### config.mk
export PLATFORM = asap7
export DESIGN_NAME = pc_sequencer
export DESIGN_NICKNAME = d
export VERILOG_FILES = /design/src/rtl/pc_sequencer.sv
export SDC_FILE = /design/constraint.sdc
export NUM_CORES = 1
export LEC_CHECK = 0
export ABC_AREA = 1
export BUFFER_PORTS_ARGS = -buffer_cell BUFx2_ASAP7_75t_R
export CAP_MARGIN = 5
export CORE_MARGIN = 1.5
export CORE_UTILIZATION = 59
export CORNER = TC
export CTS_CLUSTER_DIAMETER = 20
export CTS_CLUSTER_SIZE = 8
export DETAILED_ROUTE_END_ITERATION = 12
export GPL_TIMING_DRIVEN = 0
export PLACE_DENSITY = 0.89
export SLEW_MARGIN = 0
export SYNTH_ARGS = -nofsm -noshare
export SYNTH_HDL_FRONTEND = slang
export SYNTH_SLANG_ARGS = --single-unit
### constraint.sdc
# times in ps, capacitances in fF
create_clock -name clk -period 405 [get_ports clk]
set_input_delay 40.5 -clock clk [delete_from_list [all_inputs] [get_ports clk]]
set_output_delay 40.5 -clock clk [all_outputs]
set_load 3 [all_outputs]
### src/rtl/pc_sequencer.sv
// Program-counter sequencer: sequential advance, prioritised redirects, stall with a one-entry redirect buffer.
// Optional PC history ring enabled by defining PC_TRACE_EN.
module pc_sequencer #(
    parameter int               WIDTH        = 32,
    parameter logic [WIDTH-1:0] RESET_VECTOR = '0,
    parameter logic [WIDTH-1:0] EXC_VECTOR   = WIDTH'('h80),
    parameter int unsigned      INC          = 4,
    parameter int               TRACE_DEPTH  = 8
) (
    input  logic                           clk,
    input  logic                           rst,
    input  logic                           stall_i,
    input  logic                           exc_i,
    input  logic                           jump_i,
    input  logic [WIDTH-1:0]               jump_target_i,
    input  logic                           branch_i,
    input  logic [WIDTH-1:0]               branch_target_i,
    output logic [WIDTH-1:0]               pc_o,
    output logic [WIDTH-1:0]               pc_next_o,
    output logic                           pending_o,
    input  logic [$clog2(TRACE_DEPTH)-1:0] trace_idx_i,
    output logic [WIDTH-1:0]               trace_data_o
);

    localparam int IDXW = $clog2(TRACE_DEPTH);

    typedef enum logic [1:0] {RUN, STALL, STALL_PEND} state_t;
    // Encoded so that a numerically larger class has higher priority.
    typedef enum logic [1:0] {CLS_NONE = 2'd0, CLS_BR = 2'd1, CLS_JMP = 2'd2, CLS_EXC = 2'd3} class_t;

    state_t           state_q, state_d;
    class_t           bufClass_q, bufClass_d;
    class_t           reqClass;
    logic [WIDTH-1:0] pc_q, pc_d;
    logic [WIDTH-1:0] bufTarget_q, bufTarget_d;
    logic [WIDTH-1:0] reqTarget;
    logic             pending_q;

    always_comb begin
        reqClass  = CLS_NONE;
        reqTarget = '0;
        if (exc_i) begin
            reqClass  = CLS_EXC;
            reqTarget = EXC_VECTOR;
        end else if (jump_i) begin
            reqClass  = CLS_JMP;
            reqTarget = jump_target_i;
        end else if (branch_i) begin
            reqClass  = CLS_BR;
            reqTarget = branch_target_i;
        end
    end

    always_comb begin
        pc_d        = pc_q;
        state_d     = state_q;
        bufClass_d  = bufClass_q;
        bufTarget_d = bufTarget_q;
        if (stall_i) begin
            // A stalled request only displaces the buffer when it is at least as urgent.
            if (reqClass != CLS_NONE && (state_q != STALL_PEND || reqClass >= bufClass_q)) begin
                state_d     = STALL_PEND;
                bufClass_d  = reqClass;
                bufTarget_d = reqTarget;
            end else if (state_q == RUN) begin
                state_d = STALL;
            end
        end else begin
            state_d    = RUN;
            bufClass_d = CLS_NONE;
            if (state_q == STALL_PEND) begin
                pc_d = exc_i ? EXC_VECTOR : bufTarget_q;
            end else if (reqClass != CLS_NONE) begin
                pc_d = reqTarget;
            end else begin
                pc_d = pc_q + WIDTH'(INC);
            end
        end
    end

    always_ff @(posedge clk) begin
        if (rst) begin
            state_q     <= RUN;
            pc_q        <= RESET_VECTOR;
            bufClass_q  <= CLS_NONE;
            bufTarget_q <= '0;
            pending_q   <= 1'b0;
        end else begin
            state_q     <= state_d;
            pc_q        <= pc_d;
            bufClass_q  <= bufClass_d;
            bufTarget_q <= bufTarget_d;
            pending_q   <= (state_d == STALL_PEND);
        end
    end

    assign pc_o      = pc_q;
    assign pc_next_o = pc_d;
    assign pending_o = pending_q;

`ifdef PC_TRACE_EN
    logic [WIDTH-1:0] trace_q [TRACE_DEPTH];
    logic [IDXW-1:0]  wrPtr_q;
    logic [IDXW-1:0]  rdPtr;

    // The old PC is recorded only when the PC actually moves to a different value.
    always_ff @(posedge clk) begin
        if (rst) begin
            for (int i = 0; i < TRACE_DEPTH; i++) begin
                trace_q[i] <= '0;
            end
            wrPtr_q <= '0;
        end else if (pc_d != pc_q) begin
            trace_q[wrPtr_q] <= pc_q;
            wrPtr_q          <= wrPtr_q + IDXW'(1);
        end
    end

    assign rdPtr        = wrPtr_q - trace_idx_i - IDXW'(1);
    assign trace_data_o = trace_q[rdPtr];
`else
    logic unusedTraceIdx;
    assign unusedTraceIdx = ^trace_idx_i;
    assign trace_data_o   = '0;
`endif

endmodule

Yosys cells after proc, flatten, opt, wreduce, memory -nomap -nowiden
Cells that the tools add are included.

word-level totals
  bits in registers = 69
  word-level logic and storage cells = 30
  input bits = 73
  output and inout bits = 97

cells by class
  $lt $le $gt $ge = 1
  muxes and demuxes = 13
  add/subtract/negate cells = 1
  equality and inequality tests = 3
  reductions and logical operators = 6
  bitwise logic cells = 1

operator list
  kind                                            number
  2-to-1 mux 32 bit                               7
  adder 32 x 3 -> 32 bit (second input constant)  1
  2-to-1 mux 2 bit                                5
  equality test 2 bit (second input constant)     2
  >= comparator 2 bit                             1
  logical NOT 2 bit                               1
  != test 2 bit (second input constant)           1
  AND reduction 2 bit                             1
  nonzero test 2 bit                              1
  OR reduction 2 bit                              1
  logical AND 1 bit                               1
  logical OR 1 bit                                1
  2-to-1 mux 1 bit                                1
  inverter 1 bit                                  1

Depth between registers and ports, before layout
Gate-level depths: netlist of the first run.

  depth in word-level cells = 9
  mapped depth = 10
  mapped depth without buffers = 10

Worst setup path before layout of the first run
No wires, ideal clock.

  path kind = register to output
  start = register pc_q[2], in the netlist pc_o[2]
  end = output port pc_next_o[24]
  arrival time = 265.8 ps
  required time = 364.5 ps
  buffers on the path = 0
  path slack = 98.7 ps
  cell stages (with the launch flop) = 9
  cell sequence = DFFHQNx1 -> NOR2x2 -> AND2x2 -> NAND3x1 -> NOR2x1 -> AO21x1 -> OAI21x1 -> NAND2x1 -> NAND2x1

on the way
  word-level cells in the longest chain between the ends = 4

RTL lines
  what                    RTL line  source
  from (decl)             34        logic [WIDTH-1:0] pc_q, pc_d;
  from (signal assigned)  90        pc_q <= pc_d;
  adder 32 x 3 -> 32 bit  76        pc_d = pc_q + WIDTH'(INC);
  2-to-1 mux 32 bit       73        end else if (reqClass != CLS_NONE) begin
  2-to-1 mux 32 bit       71        if (state_q == STALL_PEND) begin
  2-to-1 mux 32 bit       59        if (stall_i) begin
  to (decl)               19        output logic [WIDTH-1:0] pc_next_o,

Every way passes these cells.

Worst setup path in the final report of the first run
  start = register pc_q[5], in the netlist pc_o[5]
  end = output port pc_next_o[27]

The elaborated chain is that of the path after synthesis.

==> impl_metrics.ini, run 1 <==
[run_status]
result_of_the_run = complete, no violations

[pwr]
p_per_area_nw_per_um2 = 5788
p_leak_nw = 81.21
power.total_mw = 0.5545
worst_ir_drop_vdd_mv = 2.353

[setup_path]
critical_path.endpoint_type = output port
critPathRequiredTime_ps = 365
crit_arrival_ps = 357
worstSetupStartpointType = register
worstReg2RegEnd = pc_o[27]$_SDFF_PP0_
worst-setup-path-type = register to output port
cpLargestDelayFamily = simple AND/OR/NAND/NOR gates
cp_slowest_stage_delay_ps = 69
cp_slowest_cell = DFFHQNx1_ASAP7_75t_R
buffers_inverters_on_critical_path = 1
critPathMaxFanout = 8
reg2reg_depth = 10
critical_path.cell_chain = NOR2x1, NAND2x2, NOR2x2, NAND2x2, NOR2x2, AO21x1, NOR2x1, OAI21x1, NAND2x1, BUFx3
setup.reg_to_reg.worst_slack_ps = 100
rr_startpoint = pc_o[5]$_SDFF_PP0_

[sta]
postLayoutSetupSlackWorst_ps = 7.025
max_clock_freq_mhz = 2513
worst_slew_slack_as_a_fraction_of_its_limit_pct = 75.91
setup_total_negative_slack_ps = 0
worst_slew_pin_slew_ps = 77.10
rsz0062_at_grt = true
skew_ps = 5.198
fin_crit_sh_pct = 98.27
report.final.hold_viol_count = 0
final-max-slew-violation-count = 0
finalSetupViolCount = 0
finalCriticalPeriod_ps = 398.0
hold_ws_ps = 21.09

[layout]
mostFrequentLayoutCell = BUFx2_ASAP7_75t_R
insertedDiodeCount = 0
final_cells = 972
nNetsFinal = 956
finalCoreUtilization_pct = 73.45
drive_gt1_share_pct = 43.36
final_cell_mix = BUFx2_ASAP7_75t_R (185), NAND2x1_ASAP7_75t_R (77), AOI21x1_ASAP7_75t_R (69)
postLayoutCellArea_um2 = 95.81
syn_to_final_growth_pct = 21.91

[detailed_routing]
route.detailed.wl_per_inst_um = 2.148
route.vias.total = 6744
ant_nets = 0
viasPerCell = 6.938
drt_first_pass_iters = 4
drc = 0
finalWirelength_um = 2088
drt-initial-drc-count = 137

[yosys]
synth-seq-cells = 69
dominant_cell_type_by_area_after_synthesis = DFFHQNx1_ASAP7_75t_R
netlist-cell-type-count = 30
yosys.area.top_type_share_pct = 25.60
postSynthAreaPerCell_um2 = 0.1132
netlist_area_um2 = 78.59
synth_sequential_area_ratio_pct = 25.60
yosys_warnings = 1
synth_top_cells_by_area = DFFHQNx1_ASAP7_75t_R (26%), AOI21x1_ASAP7_75t_R (10%), NAND2x1_ASAP7_75t_R (8.7%)
syn-instance-count = 694
synth_flop_cell = DFFHQNx1_ASAP7_75t_R
asyncSetResetFlopFracSynth_pct = 0

[job]
max_cap_violations = 0

[worst_hold_path]
holdPathEnd = bufTarget_q[25]$_SDFFE_PP0P_
worstHoldStart = rst
holdCritPathClass = input pin to register
worst_hold_path.num_cells = 3

[place]
dp_hpwl_um = 1706
numPortBuffers = 130
placed_cell_area_um2 = 91.87
pre_cts_slack_ps = 58.67
dp.cells = 939
gp_routability_congestion = 0.5696

[die]
fp.dieH_um = 14.54
die_x_um = 14.54
floorplan.core_area_um2 = 130.4
start_util_pct = 60.25
fp.dieArea_um2 = 211.4
row_count = 42
design.portCount = 170

[clocking]
htree_levels = 3
clk_pin_slew_worst_paths_ps = 25
numCtsBuffers = 9
clock_latency_ps = 65
maximum_buffer_depth_of_the_clock_tree = 2
clock_tree_from_tritoncts = done
clock-sinks = 69
cts_root_buffer = BUFx4_ASAP7_75t_R

[grt]
global_route_wire_length_before_repair_um = 3154
pin_count_of_the_biggest_net_entering_global_routing = 12
grt_usage_pct = 11.72
first_global_vias = 6270
grt-ovfl-total = 0
area by class of cell:
class | instances | area, um2
clock inverter | 2 | 0.1458
clock buffer | 14 | 1.589
tap | 84 | 2.449
fill | 636 | 34.63
buffer | 73 | 5.861
timing repair buffer | 148 | 11.18
sequential | 69 | 20.14
multi-input combinational | 477 | 49.76
inverter | 73 | 3.281
tie | 32 | 1.400
worst max path at each step:
stage,from,cells past startpoint,endpoint
after floorplan,pc_o[2]$_SDFF_PP0_,8,pc_next_o[24]
after global placement,pc_o[12]$_SDFF_PP0_,10,pc_next_o[27]
after detailed placement,pc_o[2]$_SDFF_PP0_,9,pc_next_o[24]
after CTS,pc_o[15]$_SDFF_PP0_,11,pc_next_o[31]
after global routing,pc_o[5]$_SDFF_PP0_,10,pc_next_o[27]
final,pc_o[5]$_SDFF_PP0_,10,pc_next_o[27]
timing repair:
| action | 4_1_cts | 5_1_grt |
|---|---|---|
| resized for setup | 7 | 9 |
| setup buffers | 7 | 11 |
| pin swaps | 2 | 10 |
| setup endpoints to repair | 10 | 10 |
| hold buffers | 0 | 0 |
cell families (layout without fill, tap and decap cells):
| family | Yosys count | in the layout | synth area share (%) |
|---|---|---|---|
| AND/OR/NAND/NOR | 241 | 241 | 28.39 |
| AO/OA/AOI/OAI | 235 | 235 | 34.04 |
| buffers and inverters | 147 | 310 | 11.71 |
| flip-flops | 69 | 69 | 25.60 |
| other | 1 | 32 | 0.05566 |
| XOR/XNOR | 1 | 1 | 0.2041 |
cells in the mapped netlist (3+ instances only):
library cell          count
INVx2_ASAP7_75t_R         3
BUFx3_ASAP7_75t_R         7
OR3x1_ASAP7_75t_R         3
BUFx6f_ASAP7_75t_R        6
NAND2x1_ASAP7_75t_R      78
AOI211x1_ASAP7_75t_R      4
AOI22x1_ASAP7_75t_R       5
INVx1_ASAP7_75t_R        69
DFFHQNx1_ASAP7_75t_R     69
NAND2x2_ASAP7_75t_R       5
OAI21x1_ASAP7_75t_R      36
AO22x1_ASAP7_75t_R       33
AOI21x1_ASAP7_75t_R      69
NOR2x1_ASAP7_75t_R       73
BUFx2_ASAP7_75t_R        61
NOR2x2_ASAP7_75t_R        5
AND2x2_ASAP7_75t_R       55
AND4x1_ASAP7_75t_R        3
AND3x1_ASAP7_75t_R        9
NOR3x1_ASAP7_75t_R        6
AO21x1_ASAP7_75t_R       20
OA21x2_ASAP7_75t_R       66
sequential cells by signal (all words and copies together), names as in the netlist:
name	cells
bufTarget_q	32
state_q	2
pc_o	32
pending_o	1
bufClass_q	2
report_power, final:
group / total, mW / leakage [nW] / switching (mW) / internal, mW
Sequential: 0.229 / 15.6 / 0.0126 / 0.216
Combinational: 0.181 / 63.5 / 0.102 / 0.0787
Clock: 0.144 / 2.08 / 0.0745 / 0.0700
tightest hold or removal path: stages:
cell and delay [ps]:
BUFx2_ASAP7_75t_R 29, AOI21x1_ASAP7_75t_R 13, OA21x2_ASAP7_75t_R 17
per-layer routing:
layer	vias to the layer above	part of all wire, %	wire length, um	GRT usage, %
M7	-	0	0	0
M6	0	0	0	0
M5	0	4.8	101	4.035
M4	117	14	294	3.963
M3	572	48	1010	24.15
M2	3465	33	682	24.69
M1	2590	-	-	-
Power figures use the tool's default switching activity.
==> inputs of run 2 (changes only) <==
--- a/config.mk
+++ b/config.mk
@@ -5,7 +5,6 @@
 export SDC_FILE = /design/constraint.sdc
 export NUM_CORES = 1
 export LEC_CHECK = 0
-export ABC_AREA = 1
 export BUFFER_PORTS_ARGS = -buffer_cell BUFx2_ASAP7_75t_R
 export CAP_MARGIN = 5
 export CORE_MARGIN = 1.5
@@ -15,7 +14,8 @@
 export CTS_CLUSTER_SIZE = 8
 export DETAILED_ROUTE_END_ITERATION = 12
 export GPL_TIMING_DRIVEN = 0
-export PLACE_DENSITY = 0.89
+export PLACE_DENSITY = 0.88
+export REMOVE_ABC_BUFFERS = 1
 export SLEW_MARGIN = 0
 export SYNTH_ARGS = -nofsm -noshare
 export SYNTH_HDL_FRONTEND = slang
==> run 2 against run 1 <==
Compared with the run above: routed wire length rose by 15%; sequential share of layout area fell by 0.52 points; clock skew barely moved; worst hold slack improved by 5.6 ps; synthesized cell count fell by 1.3%; sequential power barely moved; clock-buffer cell count rose by 1; the run now ends with setup timing unresolved; largest power group unchanged; clock power fell by 3%; setup slack got worse by 37 ps.
==> impl_metrics.ini, run 2 <==
[sta]
worst_slew_slack_as_a_fraction_of_its_limit_pct = 20.71
finalSetupViolCount = 16
report.final.hold_viol_count = 0
rsz0062_at_grt = true
skew_ps = 5.171
fin_crit_sh_pct = 107.5
final-max-slew-violation-count = 0
max_clock_freq_mhz = 2297
worst_slew_pin_slew_ps = 253.7
setup_total_negative_slack_ps = -131.4
finalCriticalPeriod_ps = 435.3
postLayoutSetupSlackWorst_ps = -30.31

[job]
max_cap_violations = 0

[pwr]
p_leak_nw = 90.00
p_int_mw = 0.3700
net-switching-power_mw = 0.1830
power_frac_clock_pct = 25.4
worst_ir_drop_vdd_mv = 2.684
share_comb_of_total_power_pct = 33.6
p_per_area_nw_per_um2 = 5597
power.sequential.fraction_pct = 41.0
switching_share_pct = 33.09
power.total_mw = 0.5531

[layout]
drive_gt1_share_pct = 49.94
syn_to_final_growth_pct = 21.16
mostFrequentLayoutCell = BUFx2_ASAP7_75t_R
nNetsFinal = 900
final_cell_mix = BUFx2_ASAP7_75t_R (110), BUFx3_ASAP7_75t_R (69), DFFHQNx1_ASAP7_75t_R (60)
insertedDiodeCount = 0
postLayoutCellArea_um2 = 98.82

[place]
pre_cts_slack_ps = -129.0
placed_cell_area_um2 = 89.07
gp_routability_congestion = 0.5702
dp_hpwl_um = 1522
numPortBuffers = 134

[yosys]
netlist-cell-type-count = 36
yosys-top-cells-count = BUFx2_ASAP7_75t_R (97), DFFHQNx1_ASAP7_75t_R (69), AND2x2_ASAP7_75t_R (56)
post-synth-top-count-cell = BUFx2_ASAP7_75t_R
netlist_area_um2 = 81.56
dominant_cell_type_by_area_after_synthesis = DFFHQNx1_ASAP7_75t_R
yosys_warnings = 1
asyncSetResetFlopFracSynth_pct = 0
yosys.area.top_type_share_pct = 24.67
synth_sequential_area_ratio_pct = 24.67
synth-seq-cells = 69
postSynthAreaPerCell_um2 = 0.1191
synth_flop_cell = DFFHQNx1_ASAP7_75t_R
synth_top_cells_by_area = DFFHQNx1_ASAP7_75t_R (25%), BUFx2_ASAP7_75t_R (8.7%), AOI211x1_ASAP7_75t_R (6.6%)
syn-instance-count = 685

[detailed_routing]
drt_first_pass_iters = 4
finalWirelength_um = 2393
m4WireLength_um = 386
viasPerCell = 8.141
ant_nets = 0
routed-wl-m3_um = 1156
drc = 0
drt-initial-drc-count = 204
route.vias.total = 7465
m2_length_um = 702
route.detailed.wl_per_inst_um = 2.610

[die]
fp.dieH_um = 14.76
floorplan.core_area_um2 = 136.0
fp.dieArea_um2 = 217.8
die_x_um = 14.76
row_count = 43
start_util_pct = 59.95
design.portCount = 170

[setup_path]
critical_path.cell_chain = OR5x2, BUFx6f, OR4x2, OR5x1, OA211x2, OR3x1, BUFx3
critical_path.endpoint_type = output port
buffers_inverters_on_critical_path = 2
worstSetupStartpointType = register
cp_slowest_stage_delay_ps = 64
cpLargestDelayFamily = simple AND/OR/NAND/NOR gates
critPathMaxFanout = 2
worst-setup-path-type = register to output port
cp_slowest_cell = OR5x2_ASAP7_75t_R
critPathRequiredTime_ps = 365
crit_arrival_ps = 395

[clocking]
numCtsBuffers = 9
clock_tree_from_tritoncts = done
clock_latency_ps = 65
cts_root_buffer = BUFx4_ASAP7_75t_R
maximum_buffer_depth_of_the_clock_tree = 2
clk_pin_slew_worst_paths_ps = 22
clock-sinks = 69
ctsHoldBuffers = 0
htree_levels = 3

[run_status]
result_of_the_run = finished, violations left
violated_checks = setup timing

[grt]
pin_count_of_the_biggest_net_entering_global_routing = 53
first_global_vias = 6844
grt-ovfl-total = 0
global_route_wire_length_before_repair_um = 3488
grt_usage_pct = 12.71

[worst_hold_path]
holdCritPathClass = input pin to register
-- run 2: cell types whose count changed in the layout (fill, tap and decap cells not counted), moves of 35 or more --
cell / delta
AOI21x1_ASAP7_75t_R: -57
BUFx2_ASAP7_75t_R: -75
BUFx3_ASAP7_75t_R: +40
NAND2x1_ASAP7_75t_R: -35
NOR2x1_ASAP7_75t_R: -51
OA211x2_ASAP7_75t_R: +37
-- run 2: power groups by stage --
| stage | Clock (mW) | Sequential [mW] | Combinational, mW |
|---|---|---|---|
| 2_1_floorplan | 0 | 0.236 | 0.109 |
| 3_3_place_gp | 0 | 0.238 | 0.162 |
| 3_5_place_dp | 0 | 0.239 | 0.167 |
| 4_1_cts | 0.139 | 0.227 | 0.180 |
| 5_1_grt | 0.146 | 0.227 | 0.193 |
| 6_report | 0.140 | 0.227 | 0.186 |
-- run 2: timing repair --
action,in CTS,in global routing
pin swaps,24,32
setup buffers,40,21
endpoints found under the hold margin,0,0
gates resized for setup,60,19
endpoints found under the setup margin,69,24
cloned,0,1
-- run 2: metrics by stage --
| stage | hold slack (ps) | std cells | util, % |
|---|---|---|---|
| 6_report | 26.66 | 917 | 72.64 |
| 5_1_grt | 25.37 | 917 | 72.64 |
| 4_1_cts | 26.12 | 896 | 70.68 |
| 3_5_place_dp | 57.66 | 841 | 65.47 |
| 3_3_place_gp | 56.98 | 837 | 64.56 |
| 2_1_floorplan | 35.21 | 617 | - |
-- run 2: worst reg2reg max path, delay by kind of cell, from the launching register on --
family,cells,stage delay [ps]
AO/OA/AOI/OAI,2,107
flip-flops,1,70
buffers and inverters,2,70
AND/OR/NAND/NOR,2,102
-- run 2: final timing paths --
check | start | end | slack (ps) | depth (start not counted)
worst max-delay path | pc_o[6]$_SDFF_PP0_ | pc_next_o[21] | -30 | 7
worst min-delay path | jump_target_i[27] | bufTarget_q[27]$_SDFFE_PP0P_ | 27 | 4
worst max register to register | state_q[0]$_SDFF_PP0_ | bufTarget_q[20]$_SDFFE_PP0P_ | 46 | 6
worst min register to register | bufTarget_q[0]$_SDFFE_PP0P_ | bufTarget_q[0]$_SDFFE_PP0P_ | 58 | 1
-- run 2: cell families after synthesis --
family | after synthesis | share of synthesized area (%)
other | 1 | 0.05363
AOI/OAI and AO/OA | 233 | 37.20
xor gates and xnor gates | 2 | 0.3933
DFF | 69 | 24.67
and+or+nand+nor | 229 | 25.87
buffers and inverters | 151 | 11.82
-- run 2: area by class of cell --
type | instances | area (um2)
Multi-Input combinational cell | 465 | 52.85
Fill cell | 615 | 37.22
Sequential cell | 69 | 20.25
Timing Repair Buffer | 198 | 17.80
Tap cell | 86 | 2.508
Inverter | 52 | 2.391
Clock buffer | 15 | 1.618
Tie cell | 32 | 1.400
-- run 2: routing by layer --
metal | vias to the layer above | track usage, %
M1 | 2677 | -
M2 | 3832 | 26.48
M3 | 795 | 25.87
M4 | 156 | 4.319
M5 | 3 | 5.195
M6 | 2 | 0
M7 | - | 0
==> inputs of run 3 (changes only) <==
--- a/config.mk
+++ b/config.mk
@@ -16,6 +16,7 @@
 export GPL_TIMING_DRIVEN = 0
 export PLACE_DENSITY = 0.88
 export REMOVE_ABC_BUFFERS = 1
+export SKIP_CTS_REPAIR_TIMING = 1
 export SLEW_MARGIN = 0
 export SYNTH_ARGS = -nofsm -noshare
 export SYNTH_HDL_FRONTEND = slang
==> constraint.sdc (replaced) <==
# times in ps, capacitances in fF
create_clock -name clk -period 405 [get_ports clk]
set_input_delay 20.25 -clock clk [delete_from_list [all_inputs] [get_ports clk]]
set_output_delay 20.25 -clock clk [all_outputs]
set_load 3 [all_outputs]
==> run 3 against run 2 <==
Compared with the run above: the run still ends with setup timing unresolved; combinational power shrank 5%; worst hold slack lost 19 ps; critical path depth shrank 1; sequential share of layout area grew 0.71 points; critical path type unchanged; routed wire length shrank 4.3%; setup slack gained 9.1 ps; cell count shrank 2.0%.
==> impl_metrics.ini, run 3 (same netlist as run 2, synthesis figures left out) <==
[setup_path]
crit_arrival_ps = 406
worstSetupStartpointType = register
cp_slowest_stage_delay_ps = 73
critical_path.cell_chain = OR5x2, OR4x2, OR5x1, OA211x2, OR3x1, BUFx3
critPathRequiredTime_ps = 385
worst-setup-path-type = register to output port
cp_slowest_cell = OR5x2_ASAP7_75t_R
setup.reg_to_reg.worst_slack_ps = 31
critPathMaxFanout = 5
critical_path.endpoint_type = output port

[clocking]
cts_root_buffer = BUFx4_ASAP7_75t_R
maximum_buffer_depth_of_the_clock_tree = 2
clock-sinks = 69
clk_pin_slew_worst_paths_ps = 22
clock_latency_ps = 64
numCtsBuffers = 9
clock_tree_from_tritoncts = done
htree_levels = 3

[sta]
skew_ps = 4.296
max_clock_freq_mhz = 2347
report.final.hold_viol_count = 0
worst_slew_slack_as_a_fraction_of_its_limit_pct = 19.95
rsz0062_at_grt = true
setup_total_negative_slack_ps = -90.27
hold_ws_ps = 8.151
fin_crit_sh_pct = 105.2
worst_slew_pin_slew_ps = 256.2
final-max-slew-violation-count = 0
finalSetupViolCount = 8
postLayoutSetupSlackWorst_ps = -21.17
finalCriticalPeriod_ps = 426.2

[grt]
grt-ovfl-total = 0
global_route_wire_length_before_repair_um = 3284
pin_count_of_the_biggest_net_entering_global_routing = 53
grt_usage_pct = 11.89
first_global_vias = 6487

[job]
max_cap_violations = 0

[die]
start_util_pct = 59.95
die_x_um = 14.76
fp.dieH_um = 14.76
floorplan.core_area_um2 = 136.0
row_count = 43
fp.dieArea_um2 = 217.8
design.portCount = 170

[pwr]
share_comb_of_total_power_pct = 32.4
p_int_mw = 0.3662
power_frac_clock_pct = 25.6
p_per_area_nw_per_um2 = 5738
net-switching-power_mw = 0.1814
switching_share_pct = 33.12
power.sequential.fraction_pct = 42.0
worst_ir_drop_vdd_mv = 2.661
power.total_mw = 0.5477
p_leak_nw = 81.63

[layout]
nFillCells = 681
nNetsFinal = 882
insertedDiodeCount = 0
final_cell_mix = BUFx2_ASAP7_75t_R (122), DFFHQNx1_ASAP7_75t_R (61), AND2x2_ASAP7_75t_R (55), BUFx3_ASAP7_75t_R (55), INVx1_ASAP7_75t_R (48)
area_used_by_multi_input_combinational_logic_um2 = 52.53
drive_gt1_share_pct = 47.85
sequential_cell_area_um2 = 20.24
syn_to_final_growth_pct = 17.02
mostFrequentLayoutCell = BUFx2_ASAP7_75t_R

[detailed_routing]
ant_nets = 0
finalWirelength_um = 2291
drc = 0
drt_first_pass_iters = 4
route.detailed.wl_per_inst_um = 2.548
route.vias.total = 7314
drt-initial-drc-count = 231
viasPerCell = 8.136

[place]
gp_routability_congestion = 0.5702
pre_cts_slack_ps = -96.77
dp_hpwl_um = 1522
numPortBuffers = 134

[worst_hold_path]
holdCritPathClass = input pin to register

[run_status]
result_of_the_run = finished, violations left
violated_checks = setup timing
run 3: routing by layer:
layer,vias to the layer above,global-route usage [%],wire length (um)
M6,0,0,2
M5,2,4.466,126
M2,3743,25.21,691
M1,2647,-,-
M3,782,24.01,1106
M4,140,4.171,364
M7,-,0,0
run 3: final timing paths:
kind	start	cells after the start	endpoint
max	pc_o[6]$_SDFF_PP0_	6	pc_next_o[21]
min	jump_target_i[27]	4	bufTarget_q[27]$_SDFFE_PP0P_
max reg2reg	state_q[0]$_SDFF_PP0_	6	bufTarget_q[7]$_SDFFE_PP0P_
min reg2reg	bufTarget_q[0]$_SDFFE_PP0P_	1	bufTarget_q[0]$_SDFFE_PP0P_
run 3: power by group through the flow:
| stage | Combinational [mW] | Clock [mW] | Sequential [mW] |
|---|---|---|---|
| 3_3_place_gp | 0.162 | 0 | 0.238 |
| 6_report | 0.177 | 0.140 | 0.230 |
| 2_1_floorplan | 0.109 | 0 | 0.236 |
| 3_5_place_dp | 0.167 | 0 | 0.239 |
| 5_1_grt | 0.184 | 0.146 | 0.231 |
| 4_1_cts | 0.167 | 0.139 | 0.231 |
run 3: metrics by stage:
step                      cell area (um2)  util (%)  std cells
after floorplan                     75.55         -        617
after global placement              87.83     64.56        837
after detailed placement            89.07     65.47        841
after CTS                           90.69     66.66        856
after global routing                95.44     70.15        899
final                               95.44     70.15        899
run 3: area by class of cell:
class | count | share of cell area, %
inverter | 52 | 2.475
timing repair buffer | 179 | 15.49
tap | 86 | 2.628
clock buffer | 15 | 1.696
sequential | 69 | 21.20
tie | 32 | 1.467
multi-input combinational | 466 | 55.04
run 3: critical path, delay by kind of cell (launching register included):
family / cells / cell delay, ps
flip-flops: 1 / 70
buffers and inverters: 1 / 22
AO/OA/AOI/OAI: 1 / 41
AND/OR/NAND/NOR: 4 / 206
